$ cat src/rtl/otter_iobus_responder.sv
// Memory-mapped I/O responder for the OTTER IOBUS: board registers plus a compare/match timer.
// Latency: writes take effect on the sampling edge; read data is registered, one cycle after the address.
// Backpressure: none; the bus has no handshake, so every access completes in a single cycle.
module otter_iobus_responder #(
  parameter logic [31:0] BASE_ADDR   = 32'h1100_0000,
  parameter int          PRESCALE    = 1,
  parameter int          SYNC_STAGES = 2
) (
  input  logic        CLK,
  input  logic        RST,
  input  logic [31:0] IOBUS_ADDR,
  input  logic [31:0] IOBUS_OUT,
  input  logic        IOBUS_WR,
  output logic [31:0] IOBUS_IN,
  input  logic [15:0] SWITCHES,
  input  logic [4:0]  BTNS,
  output logic [15:0] LEDS,
  output logic [15:0] SSEG,
  output logic        INTR
);

  // Full byte addresses of each register; decode compares word addresses only.
  localparam logic [31:0] ADR_SW   = BASE_ADDR + 32'h00;
  localparam logic [31:0] ADR_BTN  = BASE_ADDR + 32'h04;
  localparam logic [31:0] ADR_LED  = BASE_ADDR + 32'h20;
  localparam logic [31:0] ADR_SSEG = BASE_ADDR + 32'h40;
  localparam logic [31:0] ADR_CTRL = BASE_ADDR + 32'h60;
  localparam logic [31:0] ADR_CNT  = BASE_ADDR + 32'h64;
  localparam logic [31:0] ADR_CMP  = BASE_ADDR + 32'h68;
  localparam logic [31:0] ADR_STAT = BASE_ADDR + 32'h6C;
  localparam logic [31:0] PRE_MAX  = 32'(PRESCALE - 1);

  logic [29:0] addr_w;
  logic        unused_addr_bits;
  logic [15:0] sw_sync  [SYNC_STAGES];
  logic [4:0]  btn_sync [SYNC_STAGES];
  logic        ctrl_en, ctrl_auto, ctrl_irq_en;
  logic [31:0] cnt, cmp, presc;
  logic        match;
  logic        tick, cnt_hit;
  logic        wr_led, wr_sseg, wr_ctrl, wr_cnt, wr_cmp, wr_stat;
  logic [31:0] rd_mux;

  assign addr_w           = IOBUS_ADDR[31:2];
  assign unused_addr_bits = ^IOBUS_ADDR[1:0];

  assign wr_led  = IOBUS_WR && (addr_w == ADR_LED[31:2]);
  assign wr_sseg = IOBUS_WR && (addr_w == ADR_SSEG[31:2]);
  assign wr_ctrl = IOBUS_WR && (addr_w == ADR_CTRL[31:2]);
  assign wr_cnt  = IOBUS_WR && (addr_w == ADR_CNT[31:2]);
  assign wr_cmp  = IOBUS_WR && (addr_w == ADR_CMP[31:2]);
  assign wr_stat = IOBUS_WR && (addr_w == ADR_STAT[31:2]);

  assign tick    = ctrl_en && (presc == PRE_MAX);
  assign cnt_hit = (cnt == cmp);

  // Interrupt is a pure AND of registered bits so it follows IRQ_EN with no extra delay.
  assign INTR = match & ctrl_irq_en;

  // Metastability chains for the asynchronous board inputs.
  always_ff @(posedge CLK or negedge RST) begin
    if (!RST) begin
      for (int i = 0; i < SYNC_STAGES; i++) begin
        sw_sync[i]  <= '0;
        btn_sync[i] <= '0;
      end
    end else begin
      sw_sync[0]  <= SWITCHES;
      btn_sync[0] <= BTNS;
      for (int i = 1; i < SYNC_STAGES; i++) begin
        sw_sync[i]  <= sw_sync[i-1];
        btn_sync[i] <= btn_sync[i-1];
      end
    end
  end

  // Board-facing output registers and timer configuration, written straight from the bus.
  always_ff @(posedge CLK or negedge RST) begin
    if (!RST) begin
      LEDS        <= '0;
      SSEG        <= '0;
      ctrl_en     <= 1'b0;
      ctrl_auto   <= 1'b0;
      ctrl_irq_en <= 1'b0;
      cmp         <= '0;
    end else begin
      if (wr_led)  LEDS <= IOBUS_OUT[15:0];
      if (wr_sseg) SSEG <= IOBUS_OUT[15:0];
      if (wr_ctrl) begin
        ctrl_en     <= IOBUS_OUT[0];
        ctrl_auto   <= IOBUS_OUT[1];
        ctrl_irq_en <= IOBUS_OUT[2];
      end
      if (wr_cmp) cmp <= IOBUS_OUT;
    end
  end

  // Prescaler runs only while enabled and is parked at zero otherwise.
  always_ff @(posedge CLK or negedge RST) begin
    if (!RST) begin
      presc <= '0;
    end else if (!ctrl_en || tick) begin
      presc <= '0;
    end else begin
      presc <= presc + 32'd1;
    end
  end

  // Counter: a CPU load wins over a tick; on a match the count reloads to zero only in auto-reload mode.
  always_ff @(posedge CLK or negedge RST) begin
    if (!RST) begin
      cnt <= '0;
    end else if (wr_cnt) begin
      cnt <= IOBUS_OUT;
    end else if (tick) begin
      cnt <= (cnt_hit && ctrl_auto) ? 32'd0 : cnt + 32'd1;
    end
  end

  // MATCH sticky flag: setting on a matching tick wins over a same-cycle write-1-to-clear.
  always_ff @(posedge CLK or negedge RST) begin
    if (!RST) begin
      match <= 1'b0;
    end else if (tick && cnt_hit) begin
      match <= 1'b1;
    end else if (wr_stat && IOBUS_OUT[0]) begin
      match <= 1'b0;
    end
  end

  // Read select uses pre-edge register values, so a same-cycle write returns the old contents.
  always_comb begin
    rd_mux = 32'd0;
    case (addr_w)
      ADR_SW[31:2]:   rd_mux = {16'd0, sw_sync[SYNC_STAGES-1]};
      ADR_BTN[31:2]:  rd_mux = {27'd0, btn_sync[SYNC_STAGES-1]};
      ADR_LED[31:2]:  rd_mux = {16'd0, LEDS};
      ADR_SSEG[31:2]: rd_mux = {16'd0, SSEG};
      ADR_CTRL[31:2]: rd_mux = {29'd0, ctrl_irq_en, ctrl_auto, ctrl_en};
      ADR_CNT[31:2]:  rd_mux = cnt;
      ADR_CMP[31:2]:  rd_mux = cmp;
      ADR_STAT[31:2]: rd_mux = {31'd0, match};
      default:        rd_mux = 32'd0;
    endcase
  end

  // Registered read port: one cycle from address to data.
  always_ff @(posedge CLK or negedge RST) begin
    if (!RST) begin
      IOBUS_IN <= '0;
    end else begin
      IOBUS_IN <= rd_mux;
    end
  end

endmodule

$ cat config.mk
export PLATFORM = ihp-sg13g2
export DESIGN_NAME = otter_iobus_responder
export DESIGN_NICKNAME = d
export VERILOG_FILES = /design/src/rtl/otter_iobus_responder.sv
export SDC_FILE = /design/constraint.sdc
export NUM_CORES = 1
export LEC_CHECK = 0
export BUFFER_PORTS_ARGS = -buffer_cell sg13g2_buf_2
export CORE_ASPECT_RATIO = 2
export CORE_MARGIN = 20
export CORE_UTILIZATION = 57
export DETAILED_ROUTE_END_ITERATION = 12
export GPL_ROUTABILITY_DRIVEN = 0
export MAX_ROUTING_LAYER = Metal4
export PLACE_DENSITY = 0.83
export SYNTH_ARGS = -nofsm -noshare
export SYNTH_HDL_FRONTEND = slang
export SYNTH_SLANG_ARGS = --single-unit
$ cat constraint.sdc
create_clock -name CLK -period 2.05 [get_ports CLK]
set_input_delay 0.3075 -clock CLK [delete_from_list [all_inputs] [get_ports CLK]]
set_output_delay 0.3075 -clock CLK [all_outputs]
set_load 0.01 [all_outputs]
== Yosys cells after proc, flatten, opt, wreduce, memory -nomap -nowiden ==
Cells that the tools add are included.
Widths: inputs -> output; s select.

* Flip-flop bits (word level): 206
* Input bits: 88
* Output and inout port bits: 65
* Word-level logic and storage cells: 48

* Add/subtract/negate cells: 2
* Equality and inequality tests: 9
* Muxes and demuxes: 7
* Bitwise logic cells: 1
* Reduce and logical (&&, ||, !) cells: 15

{| class="wikitable"
|+ Operators with widths
! cell !! number
|-
| $pmux 32 s8 || 1
|-
| $eq 30x27->1 const B || 8
|-
| $mux 32 || 4
|-
| $add 32x1->32 const B || 2
|-
| $eq 32x32->1 || 1
|-
| $logic_not 32->1 || 1
|-
| $logic_and 1x1->1 || 10
|-
| $reduce_bool 2->1 || 2
|-
| $mux 1 || 2
|-
| $and 1x1->1 || 1
|-
| $logic_not 1->1 || 1
|-
| $logic_or 1x1->1 || 1
|}

== Longest topological paths before layout ==
Gate-level depths: netlist of run 1.

* Depth in word-level cells: 5
* Gate-level depth with buffers: 11
* Gate-level depth less buffers: 7

== Least setup slack after synthesis of run 1 ==
OpenSTA, ideal clock, no wires.

* Path kind: in2reg
* Start: in IOBUS_ADDR[20]
* End: reg SSEG[10]
* Library setup time: 118 ps
* Data arrival time: 1479 ps
* Required time: 1932 ps
* Path slack: 452 ps
* Stages: 8
* Path buffers: 2
* Cells stage by stage: nor4_1 -> nand4_1 -> or2_1 -> nor4_2 -> nand3_1 -> buf_2 -> buf_4 -> mux2_1

* Longest elaborated chain between the ends: 2

{| class="wikitable"
|+ RTL lines
! element !! RTL line !! RTL
|-
| start, declared || 11 || <nowiki>input logic [31:0] IOBUS_ADDR,</nowiki>
|-
| $eq 30x27->1 || 48 || <nowiki>assign wr_sseg = IOBUS_WR && (addr_w == ADR_SSEG[31:2]);</nowiki>
|-
| $logic_and 1x1->1 || 48 ||
|-
| end signal, assigned || 88 || <nowiki>if (wr_sseg) SSEG <= IOBUS_OUT[15:0];</nowiki>
|-
| end, declared || 18 || <nowiki>output logic [15:0] SSEG,</nowiki>
|}

No other way between the ends.
A chain may end at the register's enable or synchronous reset.

== Final worst setup path of run 1 ==
* Start: reg cnt[1]
* End: reg cnt[26]

* Longest elaborated chain between the ends: 5
* Elaborated cells between the ends (all ways): 6
* Those cells by class: add/sub: 1; eq/ne: 1; mux: 3; reduce/logical: 1

{| class="wikitable"
|+ RTL lines
! element !! RTL line !! RTL
|-
| start, declared || 38 || <nowiki>logic [31:0] cnt, cmp, presc;</nowiki>
|-
| start signal, assigned || 116 || <nowiki>cnt <= (cnt_hit && ctrl_auto) ? 32'd0 : cnt + 32'd1;</nowiki>
|-
| branches (longest 2 deep; another with $add 32x1->32) || - ||
|-
| $mux 32 * || 116 ||
|-
| $mux 32 * || 115 || <nowiki>end else if (tick) begin</nowiki>
|-
| $mux 32 * || 113 || <nowiki>end else if (wr_cnt) begin</nowiki>
|}

Mark *: on every way between the ends. The select of a mux whose other input is x is not followed.

==> metrics.md, run 1 <==
| Metric | Value |
|---|---|
| Crit Path Max Fanout | 6 |
| RSZ-0062 raised after global routing | no |
| Worst hold margin | 0.1043 ns |
| Minimum clock period | 1.947 ns |
| Total Routed Length | 35,900 um |
| IO buf count | 150 |
| Fin. max-slew vios | 0 |
| Maxcap violations | 0 |
| Psw | between 1 and 1.5 mW |
| Hold Buf Count CTS | 0 |
| Core Footprint | roughly 30,000 um^2 |
| Syn Nets | just over 1,000 |
| CTS root buffer | buf_8 |
| Synth area leader | dfrbpq_1 |
| Initial antenna violation count | 0 |
| Fmax | between 0.5 and 0.6 GHz |
| Clock Latency Late Sink | ~0.30 ns |
| Drt pass-1 iters | 5 |
| Gr usage total | 13.73% |
| Routed via count | 7,743 |
| Critical Path RT | 2.21 ns |
| First-pass GRT wire length | 53,740 um |
| Clock Tree Buf Depth | 3 |
| Wirelength per Cell | 30.95 um |
| Power share of the sequential group | 61.1% |
| Most frequent cell after synthesis | dfrbpq_1 |
| Max-slew headroom | 86.41% |
| # DRC | 0 |
| Worst-Margin Slew | 0.3406 ns |
| Peak supply drop | 0.008241 V |
| Total internal power | 7.632 mW |
| Die Area | about 47,000 um^2 |
| Critical path class | flop to flop |
| Syn Std Cell Area | 17,540 um^2 |
| Setup TNS | 0 ns |
| CP Capture Type | flop |
| Most frequent cells after synthesis | dfrbpq_1, nand2_1, mux2_1 |
| Die height | 288.1 um |
| Top cell type's share of synthesized area | 57.54% |
| Switching share of power | between 10% and 20% |
| Pwr Total | a little under 9 mW |
| 1st-iter DRT viols | 614 |
| Average size of a mapped cell | 19.00 um^2 |
| Top_reg_cell synth | dfrbpq_1 |
| Share of cells above drive strength 1 | 18.45% |
| Number of nets in the layout | between 1,000 and 1,500 |
| Cell Rows | 64 |
| Status | completed |
| Synthesized instance count | 923 |
| Seq/Total Area, Yosys | 57.54% |
| Number of global-route vias before repair | ~7,300 |
| Cell variety after synth | 30 |
| Setup Skew | around 0.011 ns |
| Vias/cell | 6.675 |
| Min-delay worst type | primary input to flop |
| Pins over their fanout limit | 0 |
| Crit start category | flop |
| Num CTS Buffers | 31 |
| CTS tree | built |
| Worst-path clk slew | 0.03 ns |
| Total inserted antenna cells | 0 |
| Clock Sinks | 206 |
| # setup viols final | 0 |
| Synth Warn # | 1 |
| I/O pins | about 150 |
| Combinational Power Share | 2.0% |
| Overflow after GRT | 0 |
| P_leak | 720.9 nW |
| DP HPWL | 28,280 um |
| Die Wd | approximately 160 um |
| ANT nets after route | 0 |
| Area contributors post-synth | dfrbpq_1, mux2_1, xnor2_1 |
| Pwr dens | 427.7 nW/um^2 |
| Register bit total from synthesis | between 200 and 250 |
| Clock share of power | 36.9% |
| Post-CTS setup buffers | 0 |
| Crit path arrival time | 2.11 ns |
| Largest net degree at the start of global routing | 9 |
| Endpoints failing hold | 0 |
| Placed Area | 19,290 um^2 |
| H-tree Lvls | 2 |
| Final period util | between 90% and 100% |
| Post-CTS sizing | 0 |
| Initial Util | about three fifths |
| Area growth syn-to-layout | 18.07% |
| Tap Cells | 0 |
| Final Instance Area | just over 20,000 um^2 |
[worst paths after layout]
| path | start | end | slack [ns] | cells after the start |
|---|---|---|---|---|
| setup reg to reg | cnt[1] | cnt[26] | 0.10 | 8 |
| min in group asynchronous | RST | cnt[17] | 0.42 | 2 |
| hold reg to reg | btn_sync[7] | btn_sync[2] | 0.19 | 0 |
| hold / removal | SWITCHES[7] | sw_sync[23] | 0.10 | 1 |
| setup / recovery | cnt[1] | cnt[26] | 0.10 | 8 |
| max in group asynchronous | RST | presc[28] | 1.14 | 4 |
[cell families (layout without fill, tap and decap cells)]
logic type             count (synthesis)  after routing  synth area share [%]
AND/OR/NAND/NOR                      313            313                 16.11
flip-flops                           206            206                 57.54
XOR/XNOR                              64             64                 5.297
AO/OA/AOI/OAI                        130            130                 7.656
buffers and inverters                135            372                 5.638
multiplexers                          75             75                 7.759
[per-layer routing]
layer	part of all wire, %	vias to the layer above	global-route usage (%)	routed length, um
Metal4	8.6	0	0.9748	3082
Metal3	38	404	12.99	13510
Metal1	-	3844	-	-
Metal5	0	-	-	0
Metal2	54	3495	27.42	19310
[stage by stage]
stage / std cells / util, % / worst slack [ns]
2_1_floorplan: 923 / - / 0.4524
3_3_place_gp: 1125 / 64.37 / 0.09900
3_5_place_dp: 1126 / 64.40 / 0.04450
4_1_cts: 1160 / 69.05 / 0.09056
5_1_grt: 1160 / 69.13 / 0.005836
6_report: 1160 / 69.13 / 0.1029
[registers in the layout, indices dropped and copies added (netlist names)]
| signal | flops |
|---|---|
| sw_sync | 32 |
| match | 1 |
| ctrl_en | 1 |
| cnt | 32 |
| btn_sync | 10 |
| presc | 32 |
| cmp | 32 |
| SSEG | 16 |
| ctrl_auto | 1 |
| ctrl_irq_en | 1 |
| LEDS | 16 |
| IOBUS_IN | 32 |
[worst max-delay path: stages (launching register included)]
cell and delay [ns]:
dfrbpq_1 0.19, buf_1 0.15, nand3_1 0.30, nor4_2 0.34
nand4_1 0.33, nor2_1 0.11, o21ai_1 0.08, a221oi_1 0.24
a21oi_1 0.08
[power by group through the flow]
stage	clock network, mW	registers, mW	logic (mW)
global placement	0	5.46	0.170
CTS	3.29	5.41	0.176
detailed placement	0	5.46	0.174
finish	3.27	5.41	0.176
floorplan	0	5.46	0.0326
global route	3.41	5.41	0.191
[cell usage in the layout (no fill, tap or decap), drive strengths merged, types with 28 or more instances in the layout]
| master | count |
|---|---|
| inv | 50 |
| nand2 | 83 |
| dfrbpq | 206 |
| mux2 | 75 |
| nand3 | 31 |
| a22oi | 45 |
| nor2 | 63 |
| a21oi | 28 |
| buf | 322 |
| o21ai | 41 |
| xnor2 | 44 |
| nand4 | 36 |
[final cells by class]
cell class	count	area, um^2
clock buffer	33	1388
clock inverter	1	7.258
fill	1346	9250
multi-input combinational	582	6481
sequential	206	10090
inverter	49	266.7
timing repair buffer	289	2475
Note: power is estimated with default switching activity, not from simulation.
==> run 2: changes to the inputs <==
--- a/config.mk
+++ b/config.mk
@@ -6,7 +6,7 @@
 export NUM_CORES = 1
 export LEC_CHECK = 0
 export BUFFER_PORTS_ARGS = -buffer_cell sg13g2_buf_2
-export CORE_ASPECT_RATIO = 2
+export CORE_ASPECT_RATIO = 1.2
 export CORE_MARGIN = 20
 export CORE_UTILIZATION = 57
 export DETAILED_ROUTE_END_ITERATION = 12
==> run 2 against run 1 <==
Net effect: flip-flop and latch count did not move; register-to-register slack improved by 0.13 ns; clock power is essentially flat; die area down 1.7%; design area shrank 1.1%; combinational power about the same; via count decreased by 3.3%; final cell count down 1.8%; clock-buffer cell count unchanged; sequential power is essentially flat; critical path type unchanged; largest power group unchanged.
==> metrics.md, run 2 (same netlist as run 1, synthesis figures left out) <==
| Metric | Value |
|---|---|
| Vias/cell | 6.574 (was 6.675) |
| Clock Latency Late Sink | 0.30 ns (about the same) |
| Clock Sinks | 206 (unchanged) |
| Placed insts | 1,105 (was 1,126) |
| Initial Util | 58.06% (was 58.55%) |
| Share of cells above drive strength 1 | 18.00% (was 18.45%) |
| Fmax | 0.5493 GHz (was 0.5136 GHz) |
| Routed via count | 7,488 (was 7,743) |
| CP startpoint | cnt[24] (was cnt[1]) |
| Cell Rows | 50 (was 64) |
| Worst-Margin Slew | 0.4170 ns (was 0.3406 ns) |
| Number of nets in the layout | 1,226 (was 1,247) |
| Die Wd | 200.1 um (was 164.0 um) |
| Start of the worst register-to-register path | cnt[24] (was cnt[1]) |
| DP HPWL | 27,110 um (was 28,280 um) |
| Final Non-Filler Cells | 1,139 (was 1,160) |
| Min-delay worst type | primary input to flop (unchanged) |
| CTS root buffer | buf_8 (unchanged) |
| P_leak | 750.2 nW (was 720.9 nW) |
| Core Footprint | 30,210 um^2 (was 29,960 um^2) |
| Number of global-route vias before repair | 7,305 (was 7,272) |
| Area growth syn-to-layout | 16.81% (was 18.07%) |
| Total Routed Length | 34,730 um (was 35,900 um) |
| Total inserted antenna cells | 0 (unchanged) |
| Worst hold margin | 0.09413 ns (was 0.1043 ns) |
| Commonest non-fill, non-tap cells in the layout | dfrbpq_1, buf_2, buf_1, nand2_1, mux2_1 (unchanged) |
| Max-slew headroom | 83.37% (was 86.41%) |
| Worst-path clk slew | 0.03 ns (about the same) |
| # setup viols final | 0 (unchanged) |
| Die Area | 46,460 um^2 (was 47,260 um^2) |
| Crit path arrival time | 2.00 ns (was 2.11 ns) |
| Pwr dens | 431.9 nW/um^2 (was 427.7 nW/um^2) |
| Drt pass-1 iters | 5 (unchanged) |
| Multi-input logic area | 6459 um^2 (was 6481 um^2) |
| Num CTS Buffers | 31 (unchanged) |
| Fill cells | 1,368 (was 1,346) |
| RSZ-0062 raised after global routing | no (unchanged) |
| Wirelength per Cell | 30.49 um (was 30.95 um) |
| Tap Cells | 0 (unchanged) |
| CTS tree | built (unchanged) |
| # DRC | 0 (unchanged) |
| FF+latch area | 10,090 um^2 (unchanged) |
| Gr usage total | 13.39% (was 13.73%) |
| Cell chain of the critical path | xnor2_1, nand4_1, nor4_1, and3_1, buf_2, buf_1, a221oi_1, a21o_1 (was buf_1, nand3_1, nor4_2, nand4_1, nor2_1, o21ai_1, a221oi_1, a21oi_1) |
| Post-CTS sizing | 0 (unchanged) |
| Hold Buf Count CTS | 0 (unchanged) |
| Metal2 WL | 19,170 um (was 19,310 um) |
| Crit path max-delay cell type | nor4_1 (was nor4_2) |
| Fin. max-slew vios | 0 (unchanged) |
| Minimum clock period | 1.821 ns (was 1.947 ns) |
| Initial antenna violation count | 0 (unchanged) |
| Setup TNS | 0 ns (unchanged) |
| Overflow after GRT | 0 (unchanged) |
| WL Metal3 | 13,730 um (was 13,510 um) |
| Peak supply drop | 0.006437 V (was 0.008241 V) |
| 1st-iter DRT viols | 492 (was 614) |
| Crit Path Max Fanout | 8 (was 6) |
| Post-CTS setup buffers | 0 (unchanged) |
| Status | completed (unchanged) |
| Critical Path RT | 2.23 ns (was 2.21 ns) |
| Largest net degree at the start of global routing | 9 (unchanged) |
| Hold path start | BTNS[4] (was SWITCHES[7]) |
| Pwr Total | 8.849 mW (was 8.857 mW) |
| CP Capture Type | flop (unchanged) |
| Commonest non-fill, non-tap cell in the layout | dfrbpq_1 (unchanged) |
| Wire length on Metal4 | 1830 um (was 3082 um) |
| First-pass GRT wire length | 52,070 um (was 53,740 um) |
| Die height | 232.2 um (was 288.1 um) |
| Critical path class | flop to flop (unchanged) |
| Clock Tree Buf Depth | 3 (unchanged) |
| H-tree Lvls | 2 (unchanged) |
| ANT nets after route | 0 (unchanged) |
| Setup Skew | 0.009527 ns (was 0.01055 ns) |
| Crit start category | flop (unchanged) |
| Peak per-stage delay on the critical path | 0.27 ns (was 0.34 ns) |
| Endpoints failing hold | 0 (unchanged) |
| Final period util | 88.81% (was 94.98%) |
| IO buf count | 150 (unchanged) |
| Pins over their fanout limit | 0 (unchanged) |
| I/O pins | 153 (unchanged) |
| Maxcap violations | 0 (unchanged) |
==> run 2: worst paths after layout <==
kind | endpoint | slack, ns | cells after the start
worst min register to register | btn_sync[2] | 0.19 | 0
worst min-delay path | btn_sync[9] | 0.09 | 1
max in group asynchronous | IOBUS_IN[0] | 1.10 | 4
worst max register to register | cnt[11] | 0.23 | 8
worst max-delay path | cnt[11] | 0.23 | 8
min in group asynchronous | presc[19] | 0.29 | 1
==> run 2: area by class of cell <==
type,count,share of cell area [%]
Multi-Input combinational cell,582,31.53
Clock inverter,1,0.03542
Clock buffer,33,6.775
Sequential cell,206,49.26
Inverter,49,1.302
Timing Repair Buffer,268,11.11
==> run 2: metal layers <==
layer,part of all wire (%),GRT usage [%],vias up
Metal4,5.3,0.1503,0
Metal1,-,-,3797
Metal5,0,-,-
Metal2,55,26.40,3393
Metal3,40,13.58,298
==> run 2: power breakdown <==
part           total (mW)  switching [mW]  internal [mW]
Sequential           5.41         0.00664           5.41
Clock                3.26            1.11           2.15
Combinational       0.175           0.104         0.0708
==> run 2: metrics by stage <==
step | utilization [%] | area [um^2] | worst slack [ns]
6_report | 67.82 | 20490 | 0.2294
5_1_grt | 67.82 | 20490 | 0.07096
4_1_cts | 67.82 | 20490 | 0.2265
3_5_place_dp | 63.20 | 19090 | 0.03603
3_3_place_gp | 63.20 | 19090 | 0.06140
2_1_floorplan | - | 17540 | 0.4524
==> run 2: critical path, delay by kind of cell (launching register included) <==
family / cells / cell delay [ns]
AOI/OAI and AO/OA: 2 / 0.30
DFF: 1 / 0.24
buffers and inverters: 2 / 0.33
and+or+nand+nor: 3 / 0.68
xor gates and xnor gates: 1 / 0.14
==> run 3: changes to the inputs <==
--- a/config.mk
+++ b/config.mk
@@ -13,6 +13,7 @@
 export GPL_ROUTABILITY_DRIVEN = 0
 export MAX_ROUTING_LAYER = Metal4
 export PLACE_DENSITY = 0.83
+export RECOVER_POWER = 100
 export SYNTH_ARGS = -nofsm -noshare
 export SYNTH_HDL_FRONTEND = slang
 export SYNTH_SLANG_ARGS = --single-unit
==> run 3 against run 2 <==
Net effect: flip-flop and latch count is the same; critical endpoint is now IOBUS_IN[8]; die area unchanged; combinational power is essentially flat; core utilization is 0.59 points lower; via count rose by 0.17%; final cell count stayed put; maximum frequency shrank 0.34%; non-clock buffer count is the same; largest cell class unchanged; critical path depth is 2 higher.
==> metrics.md, run 3 (same netlist as run 1, synthesis figures left out) <==
| Metric | Value |
|---|---|
| Clock Sinks | 206 (unchanged) |
| Metal4 Track Usage GR | 0.1503% (unchanged) |
| GRT busiest layer | Metal2 (unchanged) |
| Worst-Margin Slew | 0.4177 ns (was 0.4170 ns) |
| Min-delay worst type | primary input to flop (unchanged) |
| Area growth syn-to-layout | 15.79% (was 16.81%) |
| Crit path arrival time | 2.00 ns (about the same) |
| Fmax | 0.5474 GHz (was 0.5493 GHz) |
| Post-CTS sizing | 0 (unchanged) |
| Die Area | 46,460 um^2 (unchanged) |
| Core Footprint | 30,210 um^2 (unchanged) |
| Fill cells | 1,418 (was 1,368) |
| Setup Skew | 0.009502 ns (was 0.009527 ns) |
| R2R setup slack | 0.23 ns (about the same) |
| Number of nets in the layout | 1,226 (unchanged) |
| Cell Rows | 50 (unchanged) |
| Overflow after GRT | 0 (unchanged) |
| Worst-case reg-to-reg path depth | 8 (unchanged) |
| Worst-path clk slew | 0.03 ns (about the same) |
| Pins over their fanout limit | 0 (unchanged) |
| Initial antenna violation count | 0 (unchanged) |
| Commonest non-fill, non-tap cell in the layout | dfrbpq_1 (unchanged) |
| Fin. max-slew vios | 0 (unchanged) |
| FF+latch area | 10,090 um^2 (unchanged) |
| Status | completed (unchanged) |
| Routed via count | 7,501 (was 7,488) |
| Critical R2R Capture | cnt[11] (unchanged) |
| Start of the worst register-to-register path | cnt[24] (unchanged) |
| Pwr Total | 8.851 mW (was 8.849 mW) |
| Wirelength per Cell | 30.51 um (was 30.49 um) |
| Final Instance Area | 20,310 um^2 (was 20,490 um^2) |
| Total Routed Length | 34,750 um (was 34,730 um) |
| Total inserted antenna cells | 0 (unchanged) |
| Maxcap violations | 0 (unchanged) |
| # setup viols final | 0 (unchanged) |
| Share of cells above drive strength 1 | 11.06% (was 18.00%) |
| CP Capture Type | flop (unchanged) |
| 1st-iter DRT viols | 542 (was 492) |
| Crit Path Max Fanout | 8 (unchanged) |
| DP HPWL | 27,110 um (unchanged) |
| CP startpoint | IOBUS_ADDR[18] (was cnt[24]) |
| Max-slew headroom | 83.34% (was 83.37%) |
| ANT nets after route | 0 (unchanged) |
| Hold Buf Count CTS | 0 (unchanged) |
| End of the critical path | IOBUS_IN[8] (was cnt[11]) |
| GR Layer Usage Metal2 | 26.40% (unchanged) |
| Commonest non-fill, non-tap cells in the layout | dfrbpq_1, buf_1, buf_2, nand2_1, mux2_1 (was dfrbpq_1, buf_2, buf_1, nand2_1, mux2_1) |
| Die height | 232.2 um (unchanged) |
| Setup TNS | 0 ns (unchanged) |
| First-pass GRT wire length | 52,070 um (unchanged) |
| Post-CTS setup buffers | 0 (unchanged) |
| Clock Tree Buf Depth | 3 (unchanged) |
| Drt pass-1 iters | 5 (unchanged) |
| Metal2 WL | 19,210 um (was 19,170 um) |
| CTS tree | built (unchanged) |
| Multi-input logic area | 6437 um^2 (was 6459 um^2) |
| Largest net degree at the start of global routing | 9 (unchanged) |
| Wire length on Metal4 | 1729 um (was 1830 um) |
| Placed Area | 19,090 um^2 (unchanged) |
| Peak supply drop | 0.006471 V (was 0.006437 V) |
| Tap Cells | 0 (unchanged) |
| WL Metal3 | 13,810 um (was 13,730 um) |
| Critical path class | primary input to flop (was flop to flop) |
| RSZ-0062 raised after global routing | no (unchanged) |
| P_leak | 746.8 nW (was 750.2 nW) |
| # DRC | 0 (unchanged) |
| Minimum clock period | 1.827 ns (was 1.821 ns) |
| Vias/cell | 6.586 (was 6.574) |
| Number of global-route vias before repair | 7,305 (unchanged) |
| Num CTS Buffers | 31 (unchanged) |
| Pwr dens | 435.8 nW/um^2 (was 431.9 nW/um^2) |
| Final period util | 89.11% (was 88.81%) |
| Endpoints failing hold | 0 (unchanged) |
| Grt Metal3 use | 13.58% (unchanged) |
| H-tree Lvls | 2 (unchanged) |
| IO buf count | 150 (unchanged) |
| Clock Latency Late Sink | 0.30 ns (about the same) |
| Gr usage total | 13.39% (unchanged) |
| Die Wd | 200.1 um (unchanged) |
| CTS root buffer | buf_8 (unchanged) |
| Initial Util | 58.06% (unchanged) |
| Critical Path RT | 2.22 ns (was 2.23 ns) |
| I/O pins | 153 (unchanged) |
| Crit start category | primary input (was flop) |
run 3: cell types whose count changed in the layout (fill, tap and decap cells not counted):
| cell | change |
|---|---|
| buf_1 | +76 |
| buf_2 | -74 |
| buf_4 | -1 |
| buf_8 | -1 |
| nand2_1 | +1 |
| nand2_2 | -1 |
| nor3_1 | +1 |
| nor3_2 | -1 |
| nor4_1 | +1 |
| nor4_2 | -1 |
run 3: metal layers:
| metal | share of wire, % | vias up |
|---|---|---|
| Metal1 | - | 3790 |
| Metal2 | 55 | 3429 |
| Metal4 | 5.0 | 0 |
| Metal5 | 0 | - |
| Metal3 | 40 | 282 |
run 3: worst max-delay path, cell delays in order:
cell and delay [ns]:
buf_2 0.06, nor4_1 0.19, nand4_1 0.22, nor3_1 0.28
nand2_1 0.16, nor3_2 0.11, buf_1 0.25, buf_1 0.24
nand2_1 0.11, nand3_1 0.07
run 3: area by class of cell:
cell class | instances | area share (%)
clock buffer | 33 | 6.835
clock inverter | 1 | 0.03574
timing repair buffer | 268 | 10.43
sequential | 206 | 49.69
inverter | 49 | 1.313
multi-input combinational | 582 | 31.70
run 3: worst min-delay path by stage:
stage                  end  slack [ns]  depth (start not counted)        start
2_1_floorplan  btn_sync[0]        0.18                          0  btn_sync[5]
3_3_place_gp   sw_sync[13]        0.18                          0  sw_sync[29]
3_5_place_dp   btn_sync[3]        0.18                          0  btn_sync[8]
4_1_cts        sw_sync[22]        0.08                          1  SWITCHES[6]
5_1_grt        sw_sync[22]        0.07                          1  SWITCHES[6]
6_report       btn_sync[8]        0.09                          1      BTNS[3]
run 3: stage by stage:
stage	cells	util (%)	hold slack (ns)	setup WS, ns
4_1_cts	1139	67.82	0.07608	0.2265
2_1_floorplan	923	-	0.1836	0.4524
6_report	1139	67.23	0.09425	0.2232
3_3_place_gp	1105	63.20	0.1840	0.06140
3_5_place_dp	1105	63.20	0.1842	0.03603
5_1_grt	1139	67.23	0.06550	0.07096
run 3: where the power goes:
part           total [mW]  switching (mW)  internal, mW
clock network        3.26            1.11          2.15
logic               0.172           0.103        0.0684
registers            5.41         0.00666          5.41
total                8.85            1.22          7.63
